The PDK used here is IHP SG13G2 with a modified .lib file: the timing, capacitance and power values were changed, while the .lef, .gds and wire RC files are unchanged. All results below are for the modified .lib, and differ from what the original PDK gives.

`src/rtl/perfil_pasos_pkg.sv`:
```
// Shared definitions for the stepper motion-profile generator.
// Holds the FSM state encoding and the default timing constants
// (in clk cycles at 50 MHz) used by perfil_pasos_motor.
package perfil_pasos_pkg;

    typedef enum logic [2:0] {
        ST_IDLE   = 3'd0,
        ST_ACCEL  = 3'd1,
        ST_CRUISE = 3'd2,
        ST_DECEL  = 3'd3,
        ST_DONE   = 3'd4
    } state_t;

    localparam int CLK_HZ_DEF  = 50_000_000;
    localparam int P_START_DEF = 250_000;   // 200 Hz first/last step
    localparam int P_MIN_DEF   = 100_000;   // 500 Hz cruise, motor limit
    localparam int P_DELTA_DEF = 10_000;    // interval change per ramp step

endpackage

```
`src/rtl/temporizador_paso.sv`:
```
// Step interval timer: loadable down-counter with a one-cycle expiry strobe.
// Ports:
//   clk, rst   - clock and asynchronous active-high reset
//   clr        - synchronous clear of the count (wins over load)
//   load       - load load_val into the count (wins over counting)
//   load_val   - interval in clk cycles
//   en         - counting enable
//   expire     - high in the cycle where the count is 1, i.e. the next
//                edge is the step edge
module temporizador_paso
    import perfil_pasos_pkg::*;
#(
    parameter int PER_W = 18
) (
    input  logic             clk,
    input  logic             rst,
    input  logic             clr,
    input  logic             load,
    input  logic [PER_W-1:0] load_val,
    input  logic             en,
    output logic             expire
);

    logic [PER_W-1:0] count_reg;

    always_ff @(posedge clk or posedge rst) begin
        if (rst) begin
            count_reg <= '0;
        end else if (clr) begin
            count_reg <= '0;
        end else if (load) begin
            count_reg <= load_val;
        end else if (en && count_reg != '0) begin
            count_reg <= count_reg - 1'b1;
        end
    end

    // Loading N at an edge makes expire high N-1 cycles later, so the
    // owner's registered strobe lands exactly N edges after the load.
    assign expire = en && !clr && (count_reg == PER_W'(1));

endmodule

```
`src/rtl/perfil_pasos_motor.sv`:
```
// Trapezoidal/triangular motion-profile step generator for the 28BYJ-48.
// Emits one-clk step strobes whose spacing ramps from P_START down to P_MIN,
// cruises, and ramps back up, moving exactly the latched step count.
// Ports:
//   clk, rst      - clock and asynchronous active-high reset
//   start         - move request, taken only in IDLE
//   direcc        - direction, latched with start
//   target_steps  - steps to move, latched with start
//   abort         - immediate stop, no done strobe
//   step_pulse    - one-clk strobe per step
//   direcc_out    - latched direction for the whole move
//   busy          - move in progress
//   done          - one-clk strobe after a completed move
//   steps_done    - steps issued in the current or last move
module perfil_pasos_motor
    import perfil_pasos_pkg::*;
#(
    parameter int CLK_HZ  = CLK_HZ_DEF,
    parameter int STEP_W  = 12,
    parameter int PER_W   = 18,
    parameter int P_START = P_START_DEF,
    parameter int P_MIN   = P_MIN_DEF,
    parameter int P_DELTA = P_DELTA_DEF
) (
    input  logic              clk,
    input  logic              rst,
    input  logic              start,
    input  logic              direcc,
    input  logic [STEP_W-1:0] target_steps,
    input  logic              abort,
    output logic              step_pulse,
    output logic              direcc_out,
    output logic              busy,
    output logic              done,
    output logic [STEP_W-1:0] steps_done
);

    localparam logic [PER_W-1:0] PS = PER_W'(P_START);
    localparam logic [PER_W-1:0] PM = PER_W'(P_MIN);
    localparam logic [PER_W:0]   PD_W = (PER_W+1)'(P_DELTA);

    state_t            state_reg;
    logic [STEP_W-1:0] target_reg;
    logic [STEP_W-1:0] ramp_reg;
    logic [PER_W-1:0]  period_reg;

    logic              running;
    logic              expire;
    logic              accept;
    logic [STEP_W-1:0] steps_inc;
    logic [STEP_W-1:0] rem;
    logic              decel_sel;
    logic [PER_W:0]    up_wide;
    logic [PER_W-1:0]  period_up;
    logic [PER_W-1:0]  period_down;
    logic [PER_W-1:0]  period_next;
    logic [STEP_W-1:0] ramp_next;
    logic              timer_load;
    logic [PER_W-1:0]  timer_val;

    assign running   = (state_reg == ST_ACCEL) || (state_reg == ST_CRUISE) ||
                       (state_reg == ST_DECEL);
    assign accept    = (state_reg == ST_IDLE) && start;
    assign steps_inc = steps_done + 1'b1;
    assign rem       = target_reg - steps_inc;

    // Remaining steps no more than the steps spent accelerating means the
    // ramp-down has to begin now to arrive at P_START on the last step.
    assign decel_sel = (rem <= ramp_reg) || (state_reg == ST_DECEL);

    // Widened sums so the clamps never see a wrapped value.
    assign up_wide     = {1'b0, period_reg} + PD_W;
    assign period_up   = (up_wide > {1'b0, PS}) ? PS : up_wide[PER_W-1:0];
    assign period_down = ({1'b0, period_reg} < ({1'b0, PM} + PD_W)) ?
                         PM : (period_reg - PER_W'(P_DELTA));

    always_comb begin
        period_next = period_reg;
        ramp_next   = ramp_reg;
        if (decel_sel) begin
            period_next = period_up;
            ramp_next   = (ramp_reg == '0) ? '0 : ramp_reg - 1'b1;
        end else if (state_reg == ST_ACCEL) begin
            period_next = period_down;
            ramp_next   = ramp_reg + 1'b1;
        end
    end

    // The timer is reloaded on the accept edge and on every step edge that
    // does not finish the move; abort clears it so no stale strobe remains.
    always_comb begin
        timer_load = 1'b0;
        timer_val  = PS;
        if (accept && target_steps != '0) begin
            timer_load = 1'b1;
        end else if (running && !abort && expire && rem != '0) begin
            timer_load = 1'b1;
            timer_val  = period_next;
        end
    end

    temporizador_paso #(
        .PER_W (PER_W)
    ) u_timer (
        .clk      (clk),
        .rst      (rst),
        .clr      (running && abort),
        .load     (timer_load),
        .load_val (timer_val),
        .en       (running),
        .expire   (expire)
    );

    always_ff @(posedge clk or posedge rst) begin
        if (rst) begin
            state_reg  <= ST_IDLE;
            target_reg <= '0;
            ramp_reg   <= '0;
            period_reg <= PS;
            step_pulse <= 1'b0;
            direcc_out <= 1'b0;
            busy       <= 1'b0;
            done       <= 1'b0;
            steps_done <= '0;
        end else begin
            step_pulse <= 1'b0;
            done       <= 1'b0;
            case (state_reg)
                ST_IDLE: begin
                    if (start) begin
                        direcc_out <= direcc;
                        target_reg <= target_steps;
                        steps_done <= '0;
                        ramp_reg   <= '0;
                        period_reg <= PS;
                        if (target_steps == '0) begin
                            state_reg <= ST_DONE;
                        end else begin
                            state_reg <= ST_ACCEL;
                            busy      <= 1'b1;
                        end
                    end
                end
                ST_DONE: begin
                    // start is ignored here; the strobe follows the DONE cycle.
                    state_reg <= ST_IDLE;
                    busy      <= 1'b0;
                    done      <= !abort;
                end
                default: begin
                    if (abort) begin
                        state_reg <= ST_IDLE;
                        busy      <= 1'b0;
                    end else if (expire) begin
                        step_pulse <= 1'b1;
                        steps_done <= steps_inc;
                        if (rem == '0) begin
                            state_reg <= ST_DONE;
                            busy      <= 1'b0;
                        end else begin
                            period_reg <= period_next;
                            ramp_reg   <= ramp_next;
                            if (decel_sel) begin
                                state_reg <= ST_DECEL;
                            end else if (state_reg == ST_ACCEL &&
                                         period_down == PM) begin
                                state_reg <= ST_CRUISE;
                            end
                        end
                    end
                end
            endcase
        end
    end

    // Parameter sanity, simulation only.
    always @(posedge clk) begin
        if (!rst) begin
            assert (CLK_HZ > 0 && P_MIN >= 2 && P_START >= P_MIN)
            else $error("perfil_pasos_motor: invalid timing parameters");
        end
    end

endmodule

```
`config.mk`:
```
export PLATFORM = ihp-sg13g2
export DESIGN_NAME = perfil_pasos_motor
export DESIGN_NICKNAME = d
export VERILOG_FILES = /design/src/rtl/perfil_pasos_pkg.sv /design/src/rtl/temporizador_paso.sv /design/src/rtl/perfil_pasos_motor.sv
export SDC_FILE = /design/constraint.sdc
export NUM_CORES = 1
export LEC_CHECK = 0
export BUFFER_PORTS_ARGS = -buffer_cell sg13g2_buf_1
export CORE_MARGIN = 20
export CORE_UTILIZATION = 50
export DETAILED_ROUTE_END_ITERATION = 8
export HOLD_SLACK_MARGIN = 0.06
export LIB_FILES = /design/modified/sg13g2_stdcell_typ_1p20V_25C.lib
export PLACE_DENSITY = 0.79
export SLEW_MARGIN = 20
export SYNTH_ARGS = -nofsm -noshare
export SYNTH_HDL_FRONTEND = slang
export SYNTH_SLANG_ARGS = --single-unit
```
`constraint.sdc`:
```
create_clock -name clk -period 2.4 [get_ports clk]
set_input_delay 0.48 -clock clk [delete_from_list [all_inputs] [get_ports clk]]
set_output_delay 0.48 -clock clk [all_outputs]
set_load 0.01 [all_outputs]
```
`ihp-sg13g2_excerpts/config.mk`:
```
# Some lines of ihp-sg13g2/config.mk
# The design's config.mk overrides what is set with ?=.
export DONT_USE_CELLS += \
sg13g2_lgcp_1 \
sg13g2_sighold \
sg13g2_slgcp_1 \
sg13g2_dfrbp_2
export CORE_MARGIN ?= 17.5
export PLACE_DENSITY ?= 0.65
export MIN_ROUTING_LAYER    ?= Metal2
export MAX_ROUTING_LAYER    ?= Metal5
```
`ihp-sg13g2_excerpts/tech.lef`:
```
# Some lines of ihp-sg13g2/lef/sg13g2_tech.lef
LAYER Metal1
  TYPE ROUTING ;
  DIRECTION HORIZONTAL ;
  PITCH 0.42 ;
  WIDTH 0.16 ;
END Metal1
LAYER Metal2
  TYPE ROUTING ;
  DIRECTION VERTICAL ;
  PITCH 0.48 ;
  WIDTH 0.20 ;
END Metal2
LAYER Metal3
  TYPE ROUTING ;
  DIRECTION HORIZONTAL ;
  PITCH 0.42 ;
  WIDTH 0.20 ;
END Metal3
LAYER Metal4
  TYPE ROUTING ;
  DIRECTION VERTICAL ;
  PITCH 0.48 ;
  WIDTH 0.20 ;
END Metal4
LAYER Metal5
  TYPE ROUTING ;
  DIRECTION HORIZONTAL ;
  PITCH 0.42 ;
  WIDTH 0.20 ;
END Metal5
# Some lines of ihp-sg13g2/lef/sg13g2_stdcell.lef
SITE CoreSite
  CLASS CORE ;
  SIZE 0.48 BY 3.78 ;
END CoreSite
```
`ihp-sg13g2_excerpts/setRC.tcl`:
```
# Some lines of ihp-sg13g2/setRC.tcl
# Resistance in kohm and capacitance in pF, per um of wire. Final timing uses extracted values instead.
set_layer_rc -layer Metal2 -resistance 2.53519E-03 -capacitance 1.69121E-04
set_layer_rc -layer Metal3 -resistance 1.54329E-03 -capacitance 1.82832E-04
set_layer_rc -layer Metal4 -resistance 6.31424E-04 -capacitance 1.66454E-04
set_layer_rc -layer Metal5 -resistance 6.84051E-04 -capacitance 8.57431E-05
set_wire_rc -signal -resistance 2.07259E-03 -capacitance 1.73072E-04
set_wire_rc -clock -resistance 2.48603E-03 -capacitance 1.44812E-04
```
`ihp-sg13g2_excerpts/modified/cells.lib`:
```
/* modified .lib (not the original values) */
/* An excerpt, not the whole library; the values are the modified ones that the flow read. Cells:
   for some kinds of gate, the type with the most total area after synthesis (run 1). Some cells of
   the worst setup path after synthesis (run 1) are included. Some of that path's arcs have their
   delay table, with only the index points near the path's slews and loads. Where several tables fit
   an arc's edges, the slowest sets its delay; tables that set no delay on this path are left out.
   Further tables are examples, with their first few index points only. Everything else is left out.
   */
/* /design/modified/sg13g2_stdcell_typ_1p20V_25C.lib (modified) */
library (sg13g2_stdcell_typ_1p20V_25C) {
  delay_model : table_lookup;
  capacitive_load_unit (1,pf);
  leakage_power_unit : "1pW";
  time_unit : "1ns";
  voltage_unit : "1V";
  input_threshold_pct_fall : 50;
  input_threshold_pct_rise : 50;
  nom_voltage : 1.2;
  output_threshold_pct_fall : 50;
  output_threshold_pct_rise : 50;
  slew_lower_threshold_pct_fall : 20;
  slew_lower_threshold_pct_rise : 20;
  slew_upper_threshold_pct_fall : 80;
  slew_upper_threshold_pct_rise : 80;
  power_lut_template (POWER_7x7ds1) {
    variable_1 : input_transition_time;
    variable_2 : total_output_net_capacitance;
  }
  lu_table_template (TIMING_DELAY_7x7ds1) {
    variable_1 : input_net_transition;
    variable_2 : total_output_net_capacitance;
  }
  power_lut_template (passive_POWER_7x1ds1) {
    variable_1 : input_transition_time;
  }
  cell (sg13g2_a21o_1) {
    area : 12.7008;
    pin (X) {
      direction : "output";
      function : "((A1*A2)+B1)";
      timing () {
        related_pin : "B1";
        timing_sense : positive_unate;
        timing_type : combinational;
        when : "(A1 * !A2)";
        cell_fall (TIMING_DELAY_7x7ds1) {
          index_1 ("0.0186, 0.0966");
          index_2 ("0.001, 0.0234");
          values ( \
            "0.0748164, 0.128445", \
            "0.101717, 0.155654" \
          );
        }
      }
    }
    pin (A1) {
      direction : "input";
      capacitance : 0.00244582;
    }
    pin (A2) {
      direction : "input";
      capacitance : 0.00252661;
    }
    pin (B1) {
      direction : "input";
      capacitance : 0.00236847;
    }
  }
  cell (sg13g2_a21oi_1) {
    area : 9.072;
    cell_leakage_power : 152.254;
    pin (Y) {
      direction : "output";
      function : "!((A1*A2)+B1)";
    }
    pin (A1) {
      direction : "input";
      capacitance : 0.00271253;
    }
    pin (A2) {
      direction : "input";
      capacitance : 0.00274454;
    }
    pin (B1) {
      direction : "input";
      capacitance : 0.00259046;
    }
  }
  cell (sg13g2_and2_1) {
    area : 9.072;
    cell_leakage_power : 126.601;
    pin (X) {
      direction : "output";
      function : "(A*B)";
    }
    pin (A) {
      direction : "input";
      capacitance : 0.00251713;
    }
    pin (B) {
      direction : "input";
      capacitance : 0.00251076;
    }
  }
  cell (sg13g2_and3_1) {
    area : 12.7008;
    pin (X) {
      direction : "output";
      function : "(A*B*C)";
      timing () {
        related_pin : "A";
        timing_sense : positive_unate;
        timing_type : combinational;
        cell_fall (TIMING_DELAY_7x7ds1) {
          index_1 ("0.0186, 0.0966, 0.174");
          index_2 ("0.001, 0.0234");
          values ( \
            "0.0917033, 0.178387", \
            "0.14447, 0.233391", \
            "0.178299, 0.26975" \
          );
        }
      }
    }
    pin (A) {
      direction : "input";
      capacitance : 0.00251036;
    }
    pin (B) {
      direction : "input";
      capacitance : 0.00248927;
    }
    pin (C) {
      direction : "input";
      capacitance : 0.00249726;
    }
  }
  cell (sg13g2_buf_1) {
    area : 7.2576;
    cell_leakage_power : 157.753;
    pin (X) {
      direction : "output";
      function : "A";
    }
    pin (A) {
      direction : "input";
      capacitance : 0.00301031;
    }
  }
  cell (sg13g2_buf_2) {
    area : 9.072;
    pin (X) {
      direction : "output";
      function : "A";
      timing () {
        related_pin : "A";
        timing_sense : positive_unate;
        timing_type : combinational;
        cell_fall (TIMING_DELAY_7x7ds1) {
          index_1 ("0.0186, 0.0966, 0.174");
          index_2 ("0.001, 0.0468");
          values ( \
            "0.0518905, 0.104183", \
            "0.0827294, 0.136127", \
            "0.103005, 0.158021" \
          );
        }
      }
    }
    pin (A) {
      direction : "input";
      capacitance : 0.00348362;
    }
  }
  cell (sg13g2_dfrbpq_1) {
    area : 48.9888;
    cell_leakage_power : 750.459;
    pin (Q) {
      direction : "output";
      function : "IQ";
      timing () {
        related_pin : "CLK";
        timing_sense : non_unate;
        timing_type : rising_edge;
        cell_fall (TIMING_DELAY_7x7ds1) {
          index_1 ("0.0186, 0.0966");
          index_2 ("0.0234, 0.039");
          values ( \
            "0.278127, 0.324162", \
            "0.328314, 0.374532" \
          );
        }
      }
    }
    pin (CLK) {
      direction : "input";
      capacitance : 0.00243732;
      internal_power () {
        rise_power (passive_POWER_7x1ds1) {
          index_1 ("0.0186, 0.0966");
          values ( \
            "0.00773276, 0.00746235" \
          );
        }
      }
    }
    pin (D) {
      direction : "input";
      capacitance : 0.00124927;
    }
    pin (RESET_B) {
      direction : "input";
      capacitance : 0.00447626;
    }
    ff (IQ,IQN) {
      clear : "RESET_B'";
      clocked_on : "CLK";
      next_state : "D";
    }
  }
  cell (sg13g2_inv_1) {
    area : 5.4432;
    cell_leakage_power : 68.6735;
    pin (Y) {
      direction : "output";
      function : "!(A)";
      timing () {
        related_pin : "A";
        timing_sense : negative_unate;
        timing_type : combinational;
        cell_rise (TIMING_DELAY_7x7ds1) {
          index_1 ("0.0186, 0.0966");
          index_2 ("0.001, 0.0234, 0.039");
          values ( \
            "0.0296132, 0.122252, 0.184517", \
            "0.0573601, 0.183426, 0.248172" \
          );
        }
      }
    }
    pin (A) {
      direction : "input";
      capacitance : 0.00369901;
    }
  }
  cell (sg13g2_mux2_1) {
    area : 18.144;
    cell_leakage_power : 179.827;
    pin (X) {
      direction : "output";
      function : "(!S*A0)+(S*A1)";
      timing () {
        related_pin : "S";
        timing_sense : negative_unate;
        timing_type : combinational;
        when : "(A0 * !A1)";
        cell_fall (TIMING_DELAY_7x7ds1) {
          index_1 ("0.0966, 0.174, 0.3294, 0.6408");
          index_2 ("0.001, 0.0234");
          values ( \
            "0.192631, 0.266557", \
            "0.216458, 0.290251", \
            "0.250636, 0.324535", \
            "0.300627, 0.374553" \
          );
        }
      }
    }
    pin (A0) {
      direction : "input";
      capacitance : 0.00316983;
    }
    pin (A1) {
      direction : "input";
      capacitance : 0.00328846;
    }
    pin (S) {
      direction : "input";
      capacitance : 0.00575735;
    }
  }
  cell (sg13g2_nand2_1) {
    area : 7.2576;
    cell_leakage_power : 67.4338;
    pin (Y) {
      direction : "output";
      function : "!(A*B)";
      timing () {
        related_pin : "A";
        timing_sense : negative_unate;
        timing_type : combinational;
        cell_rise (TIMING_DELAY_7x7ds1) {
          index_1 ("0.0186, 0.0966");
          index_2 ("0.001, 0.0234, 0.039");
          values ( \
            "0.0199918, 0.0764371, 0.114484", \
            "0.0384609, 0.113971, 0.153376" \
          );
        }
      }
      internal_power () {
        related_pin : "B";
        rise_power (POWER_7x7ds1) {
          index_1 ("0.0186, 0.0966");
          index_2 ("0.001, 0.0234");
          values ( \
            "0.00159206, 0.00171248", \
            "0.00146756, 0.00160138" \
          );
        }
      }
    }
    pin (A) {
      direction : "input";
      capacitance : 0.00274163;
    }
    pin (B) {
      direction : "input";
      capacitance : 0.00282921;
    }
  }
  cell (sg13g2_nor2_1) {
    area : 7.2576;
    cell_leakage_power : 58.8757;
    pin (Y) {
      direction : "output";
      function : "!(A+B)";
    }
    pin (A) {
      direction : "input";
      capacitance : 0.00282783;
    }
    pin (B) {
      direction : "input";
      capacitance : 0.00271473;
    }
  }
  cell (sg13g2_nor4_2) {
    area : 21.7728;
    pin (Y) {
      direction : "output";
      function : "!(A+B+C+D)";
      timing () {
        related_pin : "A";
        timing_sense : negative_unate;
        timing_type : combinational;
        cell_rise (TIMING_DELAY_7x7ds1) {
          index_1 ("0.0186, 0.0966");
          index_2 ("0.001, 0.0468");
          values ( \
            "0.118988, 0.413142", \
            "0.146226, 0.440968" \
          );
        }
      }
    }
    pin (A) {
      direction : "input";
      capacitance : 0.00535576;
    }
    pin (B) {
      direction : "input";
      capacitance : 0.00531696;
    }
    pin (C) {
      direction : "input";
      capacitance : 0.00527502;
    }
    pin (D) {
      direction : "input";
      capacitance : 0.00514659;
    }
  }
  cell (sg13g2_o21ai_1) {
    area : 9.072;
    cell_leakage_power : 92.4472;
    pin (Y) {
      direction : "output";
      function : "!((A1+A2)*B1)";
      timing () {
        related_pin : "A2";
        timing_sense : negative_unate;
        timing_type : combinational;
        cell_fall (TIMING_DELAY_7x7ds1) {
          index_1 ("0.0966, 0.174");
          index_2 ("0.001, 0.0234");
          values ( \
            "0.0813353, 0.219363", \
            "0.0978527, 0.256948" \
          );
        }
      }
      internal_power () {
        related_pin : "B1";
        rise_power (POWER_7x7ds1) {
          index_1 ("0.0186, 0.0966, 0.174");
          index_2 ("0.001, 0.0234");
          values ( \
            "0.00158805, 0.00206962", \
            "0.00144423, 0.0018483", \
            "0.00158327, 0.00171265" \
          );
        }
      }
    }
    pin (A1) {
      direction : "input";
      capacitance : 0.0032704;
    }
    pin (A2) {
      direction : "input";
      capacitance : 0.00324038;
    }
    pin (B1) {
      direction : "input";
      capacitance : 0.00311334;
    }
  }
  cell (sg13g2_or2_1) {
    area : 9.072;
    cell_leakage_power : 91.916;
    pin (X) {
      direction : "output";
      function : "(A+B)";
    }
    pin (A) {
      direction : "input";
      capacitance : 0.00214781;
    }
    pin (B) {
      direction : "input";
      capacitance : 0.00199849;
    }
  }
  cell (sg13g2_or4_1) {
    area : 14.5152;
    pin (X) {
      direction : "output";
      function : "(A+B+C+D)";
      timing () {
        related_pin : "A";
        timing_sense : positive_unate;
        timing_type : combinational;
        cell_fall (TIMING_DELAY_7x7ds1) {
          index_1 ("0.0186, 0.0966");
          index_2 ("0.001, 0.0234, 0.039");
          values ( \
            "0.251539, 0.368944, 0.424379", \
            "0.286889, 0.404266, 0.460671" \
          );
        }
      }
    }
    pin (A) {
      direction : "input";
      capacitance : 0.00225143;
    }
    pin (B) {
      direction : "input";
      capacitance : 0.00217252;
    }
    pin (C) {
      direction : "input";
      capacitance : 0.00214402;
    }
    pin (D) {
      direction : "input";
      capacitance : 0.00207259;
    }
  }
  cell (sg13g2_xnor2_1) {
    area : 14.5152;
    cell_leakage_power : 216.191;
    pin (Y) {
      direction : "output";
      function : "!(A^B)";
      timing () {
        related_pin : "A";
        timing_sense : non_unate;
        timing_type : combinational;
        cell_rise (TIMING_DELAY_7x7ds1) {
          index_1 ("0.0186, 0.0966");
          index_2 ("0.001, 0.0234, 0.039");
          values ( \
            "0.0674512, 0.231155, 0.34267", \
            "0.101603, 0.271043, 0.38301" \
          );
        }
      }
    }
    pin (A) {
      direction : "input";
      capacitance : 0.00640884;
    }
    pin (B) {
      direction : "input";
      capacitance : 0.00580067;
    }
  }
}
```
The following results are with the modified .lib, not the original.
# Cells and area after synthesis (run 1), for the excerpt's cell types
synth_cells_by_type:
  columns: ["lib_cell", "count", "total_area_um2"]
  rows:
  - ["dfrbpq_1", 79, 3870.1]
  - ["o21ai_1", 106, 961.6]
  - ["nand2_1", 80, 580.6]
  - ["a21oi_1", 61, 553.4]
  - ["nor2_1", 64, 464.5]
  - ["a21o_1", 36, 457.2]
  - ["and2_1", 39, 353.8]
  - ["buf_1", 48, 348.4]
  - ["mux2_1", 17, 308.4]
  - ["xnor2_1", 20, 290.3]
  - ["inv_1", 42, 228.6]
  - ["or2_1", 17, 154.2]
  - ["buf_2", 11, 99.8]
  - ["and3_1", 6, 76.2]
  - ["or4_1", 4, 58.1]
  - ["nor4_2", 2, 43.5]
  - ["types not in the excerpt (20)", 289, 3297.4]
  - ["total", 921, 12146.3]

# Worst setup path after synthesis (run 1), arc by arc
# OpenSTA, ideal clock, no wires.
synth_launch:
  path_kind: "flip-flop to flip-flop"
  launch_clock_arrival_ns: 0.0000
synth_path_arcs:
  columns: ["lib_cell", "arc", "edges", "in_slew_ns", "fanout", "load_cap_pF", "arc_delay_ns"]
  rows:
  - ["dfrbpq_1", "CLK to Q", "rise to fall", 0.0000, 6, 0.0303, 0.2866]
  - ["and3_1", "A to X", "fall to fall", 0.1321, 1, 0.0047, 0.1749]
  - ["buf_4", "A to X", "fall to fall", 0.0452, 8, 0.0224, 0.0766]
  - ["or4_1", "A to X", "fall to fall", 0.0279, 1, 0.0034, 0.2684]
  - ["buf_2", "A to X", "fall to fall", 0.0588, 5, 0.0130, 0.0816]
  - ["a221oi_1", "B2 to Y", "fall to rise", 0.0291, 4, 0.0114, 0.1692]
  - ["o21ai_1", "A2 to Y", "rise to fall", 0.1740, 4, 0.0106, 0.1660]
  - ["a221oi_1", "A1 to Y", "fall to rise", 0.1208, 2, 0.0123, 0.2022]
  - ["mux2_1", "S to X", "rise to fall", 0.1832, 1, 0.0054, 0.2330]
  - ["nor4_2", "A to Y", "fall to rise", 0.0477, 1, 0.0032, 0.1433]
  - ["o21ai_1", "B1 to Y", "rise to fall", 0.1002, 1, 0.0047, 0.0921]
  - ["buf_4", "A to X", "fall to fall", 0.0725, 7, 0.0206, 0.0867]
  - ["and2_1", "A to X", "fall to fall", 0.0275, 1, 0.0047, 0.1056]
  - ["buf_4", "A to X", "fall to fall", 0.0421, 3, 0.0164, 0.0718]
  - ["buf_8", "A to X", "fall to fall", 0.0241, 10, 0.0666, 0.0755]
  - ["buf_16", "A to X", "fall to fall", 0.0342, 10, 0.0306, 0.0645]
  - ["o21ai_1", "A1 to Y", "fall to rise", 0.0189, 1, 0.0027, 0.1024]
  - ["a21oi_1", "A1 to Y", "rise to fall", 0.0863, 2, 0.0052, 0.0701]
  - ["a21o_1", "B1 to X", "fall to fall", 0.0507, 1, 0.0013, 0.0865]
synth_capture:
  arrival_ns: 2.5571
  required_ns: 2.2439
  path_slack_ns: -0.3133

The following results are with the modified .lib, not the original.
==> flow_metrics.tcl, run 1 <==
set metrics [dict create \
    nNetsFinal 1146 \
    drive_gt1_share_pct 11.13 \
    die_x_um 195.9 \
    required_ns 2.53 \
    die-area_mm2 0.03836 \
    grt_max_degree 17 \
    drc 0 \
    grtUsageTotal_pct 9.439 \
    power_density_mw_per_mm2 345.0 \
    yosys-top-cells-area "dfrbpq_1 (32%), o21ai_1 (7.9%), nand2_1 (4.8%), a21oi_1 (4.6%), nor2_1 (3.8%)" \
    ys.flop_type "dfrbpq_1" \
    synth_cells 921 \
    clock_sinks 79 \
    p_leak_nw 700.6 \
    grt_pass1_wl_um 44020 \
    slew-limit-headroom_pct 78.11 \
    cts_buffer_depth 2 \
    critPathLaunch "steps_done[2]" \
    yosys_warnings 1 \
    max_freq_mhz 346.8 \
    peakVddDrop_mv 10.64 \
    syn2layout_area_growth_pct 20.04 \
    firstDrtPassIters 5 \
    period_share_pct 120.1 \
    min-delay-start "target_steps[2]" \
    synth.distinct_cells 36 \
    initial_core_util_pct 51.66 \
    syn-cell-area_mm2 0.01215 \
    gp_congestion 0.5071 \
    fin_crit_ns 2.883 \
    yosys-top-cells-count "o21ai_1 (106), nand2_1 (80), dfrbpq_1 (79), nor2_1 (64), a21oi_1 (61)" \
    rsz0062_at_grt "true" \
    path_max_fanout 8 \
    r2r-start "steps_done[2]" \
    maxCapViolations 0 \
    cts_hold_buf 0 \
    synth_top_area_cell "dfrbpq_1" \
    grt_pass1_vias 7257 \
    worstMarginPinSlew_ns 0.5489 \
    wl_per_cell_um 24.41 \
    num_rows 40 \
    dp_hpwl_um 21220 \
    path_class "register to register" \
    drt_wl_total_um 27860 \
    setup_viol 52 \
    coreArea_mm2 0.02351 \
    worstSkewPairLatency_ns 0.28 \
    whs_path_depth 3 \
    hold_viol 0 \
    fin_skew_ns 0.005239 \
    status "finished with violations" \
    setup_ws_ns -0.4835 \
    fin_cells 1141 \
    crit_path_start_kind "register" \
    ioPinCount 33 \
    synth.most_common_cell "o21ai_1" \
    endpoint_kind "register" \
    clk_pin_slew_ns 0.02 \
    cts_buffers 17 \
    h-tree-depth 4 \
    yosys.area.top_type_share_pct 31.86 \
    synth-seq-cells 79 \
    fanout_violations 1 \
    tap-cell-count 0 \
    cts_tree "done" \
    dp_cells 1085 \
    port_buffers 32 \
    vias_per_cell 6.678 \
    vias 7620 \
    tns_ns -20.15 \
    maxSlewViolCount 0 \
    ys_seq_area_share_pct 31.86 \
    antennaDiodeCount 0 \
    hold_path_class "input port to register" \
    ant_nets 0 \
    crit_arrival_ns 3.01 \
    drtIter0Drc 633 \
    cts-root-buf "buf_8" \
    dieHeight_um 195.9 \
    violations "max-fanout violations, negative setup slack" \
    grt-ovfl-total 0 \
    antenna_found_initial 0 \
    reg2reg_depth 17 \
    synth_nets 938 \
    avgSynthCellArea_um2 13.19 \
]
area by class of cell:
| cell class | count | area, um^2 |
|---|---|---|
| Fill cell | 1243 | 8932 |
| Clock buffer | 31 | 851.0 |
| Sequential cell | 79 | 3883 |
| Multi-Input combinational cell | 724 | 7415 |
| Timing Repair Buffer | 264 | 2195 |
| Inverter | 43 | 237.7 |
where the power goes:
| group | total [mW] | switching (mW) | internal [mW] |
|---|---|---|---|
| Clock | 1.35 | 0.518 | 0.831 |
| Combinational | 2.06 | 1.28 | 0.781 |
| Sequential | 1.62 | 0.141 | 1.48 |
cell usage in the layout (no fill, tap or decap), drive strengths merged:
master,instances
a21o,36
mux2,17
nand3b,9
nand3,39
nand2b,32
and2,39
a22oi,30
dfrbpq,79
nor3,31
nand4,32
or2,17
a21oi,61
nor4,24
or3,8
inv,43
a221oi,23
or4,4
xnor2,20
nor2b,23
and4,7
o21ai,106
and3,7
nor2,69
nand2,82
buf,295
xor2,8
per-stage QoR:
| stage | hold slack (ns) | utilization, % | cell area, um^2 | setup slack, ns | total power [mW] |
|---|---|---|---|---|---|
| 2_1_floorplan | 0.3420 | - | 12260 | -0.2028 | 2.928 |
| 3_3_place_gp | 0.3582 | 56.48 | 13280 | -0.3765 | 3.477 |
| 3_5_place_dp | 0.3662 | 56.48 | 13280 | -0.4488 | 3.524 |
| 4_1_cts | 0.3550 | 60.89 | 14320 | -0.3980 | 4.936 |
| 5_1_grt | 0.3575 | 62.01 | 14580 | -0.6871 | 5.304 |
| 6_report | 0.3727 | 62.01 | 14580 | -0.4835 | 5.031 |
timing repair:
action,CTS,global route
setup endpoints to repair,52,52
setup buffers,16,11
pin swaps,25,29
resized for setup,17,32
cloned,0,0
logic make-up (layout without fill, tap and decap cells):
family	after synthesis	count (layout)	share of synthesized area, %
buf+inv	118	338	8.395
xor+xnor	28	28	3.346
mux	17	17	2.539
flops	79	79	31.86
compound gates	256	256	21.67
simple gates	423	423	32.19
layer usage:
layer	GRT usage, %	wire length [um]
Metal4	0.2761	1709
Metal3	15.85	13100
Metal2	22.36	13050
Metal5	0	3
worst max-delay path, cell delays in order, from the launching register on:
cell and delay [ns]:
dfrbpq_2 0.27, and3_2 0.29, buf_2 0.13, nand4_1 0.15, o21ai_1 0.11, nor4_2 0.09, buf_1 0.08, and2_1 0.12
a221oi_1 0.20, or2_1 0.17, nand4_1 0.11, o21ai_1 0.20, and2_1 0.24, buf_8 0.10, buf_1 0.07, mux2_1 0.20
a221oi_1 0.12, nand3b_1 0.08
final timing paths:
path | to | slack (ns)
min in group asynchronous | ramp_reg[6] | 0.55
worst max-delay path | u_timer.count_reg[7] | -0.48
worst min-delay path | target_reg[2] | 0.37
worst max register to register | u_timer.count_reg[7] | -0.48
worst min register to register | u_timer.count_reg[17] | 0.38
max in group asynchronous | steps_done[8] | 1.27
(Power assumes the default switching activity.)
==> run 2: changes to the inputs <==
--- a/config.mk
+++ b/config.mk
@@ -9,9 +9,10 @@
 export CORE_MARGIN = 20
 export CORE_UTILIZATION = 50
 export DETAILED_ROUTE_END_ITERATION = 8
+export GPL_ROUTABILITY_DRIVEN = 0
 export HOLD_SLACK_MARGIN = 0.06
 export LIB_FILES = /design/modified/sg13g2_stdcell_typ_1p20V_25C.lib
-export PLACE_DENSITY = 0.79
+export PLACE_DENSITY = 0.77
 export SLEW_MARGIN = 20
 export SYNTH_ARGS = -nofsm -noshare
 export SYNTH_HDL_FRONTEND = slang
==> constraint.sdc (replaced) <==
create_clock -name clk -period 2.7 [get_ports clk]
set_input_delay 0.54 -clock clk [delete_from_list [all_inputs] [get_ports clk]]
set_output_delay 0.54 -clock clk [all_outputs]
set_load 0.01 [all_outputs]
The following results are with the modified .lib, not the original.
==> run 2 against run 1 <==
Against the previous run: the flow still finishes with violations (max-fanout violations, negative setup slack); die area did not move; highest routed layer unchanged; clock-buffer cell count decreased by 13; via count fell by 2.3%; critical endpoint is now u_timer.count_reg[9]; hold slack gained 0.0027 ns; critical path type unchanged; clock power fell by 17%; register-to-register slack gained 0.25 ns; flip-flop and latch count is the same; setup slack gained 0.25 ns; fmax shrank 1.7%.
==> flow_metrics.tcl, run 2 (same netlist as run 1, synthesis figures left out) <==
set metrics [dict create \
    num_rows 40 \
    maxCapViolations 0 \
    cts_hold_buf 0 \
    min_to "busy" \
    period_share_pct 108.7 \
    worstSkewPairLatency_ns 0.29 \
    worstMarginPinSlew_ns 0.4134 \
    drive_gt1_share_pct 11.09 \
    min-delay-start "busy" \
    crit_arrival_ns 3.05 \
    p_leak_nw 716.1 \
    setup_viol 50 \
    vias 7446 \
    wl_metal3_um 12640 \
    whs_path_depth 2 \
    hold_viol 0 \
    grt-ovfl-total 0 \
    setup_ws_ns -0.2339 \
    rsz0062_at_grt "true" \
    grt_pass1_vias 7137 \
    tns_ns -8.163 \
    crit_path_start_kind "register" \
    antennaDiodeCount 0 \
    cts_tree "done" \
    wirelength_metal2_um 13320 \
    antenna_found_initial 0 \
    grtUsageTotal_pct 9.323 \
    switching_share_pct 38.02 \
    layout_commonest_cell "buf_1" \
    p_sw_mw 1.635 \
    drt_wl_total_um 27500 \
    reg2reg_slack_ns -0.23 \
    reg2reg_depth 21 \
    initial_core_util_pct 51.66 \
    die_x_um 195.9 \
    clock_sinks 79 \
    clk_pin_slew_ns 0.02 \
    syn2layout_area_growth_pct 17.30 \
    pwr-share-comb_pct 40.4 \
    ioPinCount 33 \
    coreArea_mm2 0.02351 \
    h-tree-depth 4 \
    utilization_pct 60.59 \
    grt-busiest-layer "Metal2" \
    internal_power_mw 2.666 \
    dp_hpwl_um 20880 \
    hold_path_class "register to register" \
    nNetsFinal 1118 \
    power_density_mw_per_mm2 301.9 \
    cts_buffer_depth 2 \
    peakVddDrop_mv 18.29 \
    p_clk_share_pct 26.0 \
    required_ns 2.81 \
    slew-limit-headroom_pct 83.51 \
    maxSlewViolCount 0 \
    wl_per_cell_um 25.00 \
    use_metal3_pct 15.61 \
    r2r-end "u_timer.count_reg[9]" \
    metal2_usage_pct 22.38 \
    max_freq_mhz 340.8 \
    path_max_fanout 6 \
    ant_nets 0 \
    die-area_mm2 0.03836 \
    path_class "register to register" \
    grt_max_degree 17 \
    fin_crit_ns 2.934 \
    dieHeight_um 195.9 \
    port_buffers 32 \
    fanout_violations 1 \
    firstDrtPassIters 5 \
    fin_skew_ns 0.01374 \
    wl_metal4_um 1507 \
    drtIter0Drc 567 \
    drc 0 \
    grt_use_metal4_pct 0.03452 \
    endpoint_kind "register" \
    violations "max-fanout violations, negative setup slack" \
    final_cell_mix "buf_1 (179), o21ai_1 (106), nand2_1 (79)" \
    cts-root-buf "buf_8" \
    cts_buffers 17 \
    nFillCells 1269 \
    grt_pass1_wl_um 43350 \
    r2r-start "steps_done[2]" \
    tap-cell-count 0 \
    status "finished with violations" \
    vias_per_cell 6.769 \
    seqPwrFrac_pct 33.5 \
]
## run 2: cell count changes in the layout (fill, tap and decap cells not counted), moves of 4 or more
cell / delta
buf_2: +4
buf_8: +4
buf_4: -4
buf_1: -44
## run 2: area by class of cell
class                   count  area, um^2  share of cell area [%]
multi-input cells         724        7376                   51.76
flip-flops and latches     79        3881                   27.24
repair buffers            236        1998                   14.02
clock buffers              18       756.6                   5.310
inverters                  43       237.7                   1.668
## run 2: critical path, cell delays in order, from the launching register on
cell      delay, ns
dfrbpq_2       0.28
and3_1         0.20
buf_2          0.09
buf_8          0.07
buf_8          0.06
nand3_1        0.06
and4_1         0.17
buf_1          0.07
buf_2          0.07
nor4_1         0.16
a21o_1         0.11
buf_1          0.06
nor3_1         0.05
o21ai_1        0.16
nand4_1        0.13
o21ai_1        0.19
and2_2         0.29
buf_2          0.12
buf_8          0.07
nor3_2         0.03
o21ai_1        0.20
o21ai_1        0.11
## run 2: timing repair
| item | CTS | global route |
|---|---|---|
| pin swaps | 35 | 29 |
| endpoints found under the setup margin | 50 | 52 |
| gates resized for setup | 34 | 22 |
| endpoints found under the hold margin | 0 | 0 |
| setup buffers | 19 | 16 |
## run 2: stage by stage
step | total power, mW | worst slack, ns | std cells | cell area, um^2 | hold WS (ns)
2_1_floorplan | 2.589 | 0.01636 | 921 | 12150 | 0.3403
3_3_place_gp | 3.034 | -0.1604 | 1051 | 12970 | 0.3557
3_5_place_dp | 3.064 | -0.2588 | 1051 | 12970 | 0.3633
4_1_cts | 4.238 | -0.1654 | 1084 | 14030 | 0.3722
5_1_grt | 4.557 | -0.4064 | 1100 | 14250 | 0.3981
6_report | 4.302 | -0.2339 | 1100 | 14250 | 0.3754
## run 2: power by group through the flow
stage / combinational, mW / clock (mW) / sequential, mW
floorplan: 1.17 / 0 / 1.41
global placement: 1.59 / 0 / 1.44
detailed placement: 1.62 / 0 / 1.45
CTS: 1.67 / 1.13 / 1.44
global route: 1.91 / 1.18 / 1.46
finish: 1.74 / 1.12 / 1.44
## run 2: worst max-delay path by stage
stage | from | cells after the start | slack [ns] | to
floorplan | steps_done[0] | 17 | 0.02 | u_timer.count_reg[7]
global placement | steps_done[5] | 18 | -0.16 | u_timer.count_reg[14]
detailed placement | steps_done[1] | 18 | -0.26 | u_timer.count_reg[3]
CTS | steps_done[0] | 19 | -0.17 | u_timer.count_reg[9]
global route | steps_done[2] | 21 | -0.41 | period_reg[12]
finish | steps_done[2] | 21 | -0.23 | u_timer.count_reg[9]
## run 2: layer usage
layer	share of wire (%)	vias up
Metal1	-	3687
Metal2	48	3422
Metal3	46	330
Metal4	5.5	7
Metal5	0.11	-
==> run 3: changes to the inputs <==
--- a/config.mk
+++ b/config.mk
@@ -13,6 +13,7 @@
 export HOLD_SLACK_MARGIN = 0.06
 export LIB_FILES = /design/modified/sg13g2_stdcell_typ_1p20V_25C.lib
 export PLACE_DENSITY = 0.77
+export REMOVE_ABC_BUFFERS = 1
 export SLEW_MARGIN = 20
 export SYNTH_ARGS = -nofsm -noshare
 export SYNTH_HDL_FRONTEND = slang
The following results are with the modified .lib, not the original.
==> run 3 against run 2 <==
Against the previous run: setup slack improved by 0.074 ns; largest cell class unchanged; sequential power barely moved; wire length rose by 0.19%; the flow still finishes with violations (max-fanout violations, negative setup slack); fmax rose by 2.6%.
==> flow_metrics.tcl, run 3 (same netlist as run 1, synthesis figures left out) <==
set metrics [dict create \
    hold_viol 0 \
    cts_tree "done" \
    power_density_mw_per_mm2 297.6 \
    final_cell_mix "buf_1 (191), o21ai_1 (106), nand2_1 (78)" \
    setup_viol 50 \
    cpLargestDelayFamily "simple AND/OR/NAND/NOR gates" \
    port_buffers 32 \
    max_freq_mhz 349.6 \
    r2r-start "steps_done[5]" \
    period_share_pct 105.9 \
    path_class "register to register" \
    worstMarginPinSlew_ns 0.5145 \
    r2r-end "u_timer.count_reg[12]" \
    cts_buffers 17 \
    tap-cell-count 0 \
    fin_skew_ns 0.02401 \
    clock_sinks 79 \
    cp_num_buf_inv 7 \
    grtUsageTotal_pct 9.295 \
    dp_slack_ns -0.2497 \
    grt_pass1_wl_um 42940 \
    vias_per_cell 6.729 \
    whs_path_depth 2 \
    drt_wl_total_um 27550 \
    rsz0062_at_grt "true" \
    dieHeight_um 195.9 \
    die-area_mm2 0.03836 \
    cp_cell_sequence "buf_2 > buf_1 > buf_1 > xor2_1 > nand3_1 > and2_1 > a21o_1 > o21ai_1 > buf_2 > buf_1 > buf_1 > nand3_1 > a221oi_1 > nor4_2 > o21ai_1 > and2_2 > buf_2 > mux2_1 > a221oi_1 > nand3b_1" \
    path_max_fanout 4 \
    firstDrtPassIters 4 \
    endpoint_kind "register" \
    required_ns 2.84 \
    min_to "period_reg[9]" \
    num_rows 40 \
    reg2reg_slack_ns -0.16 \
    reg2reg_depth 20 \
    wirelength_metal2_um 13320 \
    hold_path_class "register to register" \
    cts_hold_buf 0 \
    ioPinCount 33 \
    cts_buffer_depth 2 \
    crit_path_start_kind "register" \
    vias 7489 \
    cts-root-buf "buf_8" \
    setup_ws_ns -0.1601 \
    drive_gt1_share_pct 11.77 \
    maxSlewViolCount 0 \
    critPathSlowestCell "and2_2" \
    wl_metal4_um 1563 \
    status "finished with violations" \
    fin_crit_ns 2.860 \
    p_leak_nw 713.1 \
    worstSkewPairLatency_ns 0.30 \
    fin_cells 1113 \
    wl_per_cell_um 24.75 \
    layout_commonest_cell "buf_1" \
    dp_hpwl_um 20440 \
    crit_arrival_ns 3.00 \
    wl_metal3_um 12630 \
    violations "max-fanout violations, negative setup slack" \
    nFillCells 1229 \
    grt_pass1_vias 7138 \
    antennaDiodeCount 0 \
    initial_core_util_pct 51.66 \
    clk_pin_slew_ns 0.02 \
    nNetsFinal 1131 \
    h-tree-depth 4 \
    dp_cells 1053 \
    ant_nets 0 \
    die_x_um 195.9 \
    grt-ovfl-total 0 \
    coreArea_mm2 0.02351 \
    min-delay-start "period_reg[9]" \
    drc 0 \
    crit_path_max_incr_delay_ns 0.29 \
    worst_path_most_repeated_cell "buf_1" \
    slew-limit-headroom_pct 79.48 \
    drtIter0Drc 542 \
    peakVddDrop_mv 6.827 \
    maxCapViolations 0 \
    grt_max_degree 17 \
    syn2layout_area_growth_pct 19.34 \
    fanout_violations 1 \
    antenna_found_initial 0 \
]
## run 3: cell types whose count changed in the layout (fill, tap and decap cells not counted), sizes merged
cell	before	now
buf	254	267
## run 3: power breakdown
group / total, mW / internal [mW] / switching, mW
Sequential: 1.45 / 1.32 / 0.137
Combinational: 1.74 / 0.659 / 1.08
Clock: 1.12 / 0.697 / 0.425
Total: 4.31 / 2.67 / 1.64
## run 3: stage by stage
stage	total power [mW]	cell area (um^2)	util (%)	hold WS, ns	TNS [ns]
4_1_cts	4.229	14090	59.94	0.3537	-0.9562
5_1_grt	4.557	14500	61.65	0.3739	-13.57
2_1_floorplan	2.510	11360	-	0.3403	-25.78
3_5_place_dp	3.042	12990	55.26	0.3435	-8.884
6_report	4.314	14500	61.65	0.3570	-4.408
3_3_place_gp	3.017	12990	55.26	0.3357	-7.829
## run 3: worst max path at each step
stage | from | endpoint | cells past startpoint
finish | steps_done[5] | u_timer.count_reg[12] | 20
global route | steps_done[5] | period_reg[0] | 18
CTS | steps_done[0] | period_reg[7] | 16
detailed placement | steps_done[2] | ramp_reg[10] | 17
global placement | steps_done[4] | u_timer.count_reg[11] | 16
floorplan | steps_done[5] | u_timer.count_reg[11] | 13
## run 3: timing repair
action,in CTS,in global routing
setup buffers,27,19
setup endpoints to repair,51,52
pin swaps,28,41
gates resized for setup,28,50
## run 3: worst register-to-register path, stage delays in order (launching register included)
cell and delay (ns):
dfrbpq_2 0.26, buf_2 0.09, buf_1 0.09, buf_1 0.11
xor2_1 0.20, nand3_1 0.12, and2_1 0.16, a21o_1 0.10
o21ai_1 0.13, buf_2 0.10, buf_1 0.06, buf_1 0.06
nand3_1 0.07, a221oi_1 0.17, nor4_2 0.09, o21ai_1 0.09
and2_2 0.29, buf_2 0.12, mux2_1 0.22, a221oi_1 0.12
nand3b_1 0.08
## run 3: routing by layer
layer	share of wire (%)	GRT usage, %
Metal2	48	22.26
Metal3	46	15.60
Metal4	5.7	0.03452
Metal5	0.14	0
## run 3: final cells by class
class	count	area (um^2)	share of cell area, %
Sequential cell	79	3883	26.78
Inverter	43	237.7	1.640
Multi-Input combinational cell	724	7405	51.08
Clock buffer	18	756.6	5.219
Timing Repair Buffer	249	2215	15.28
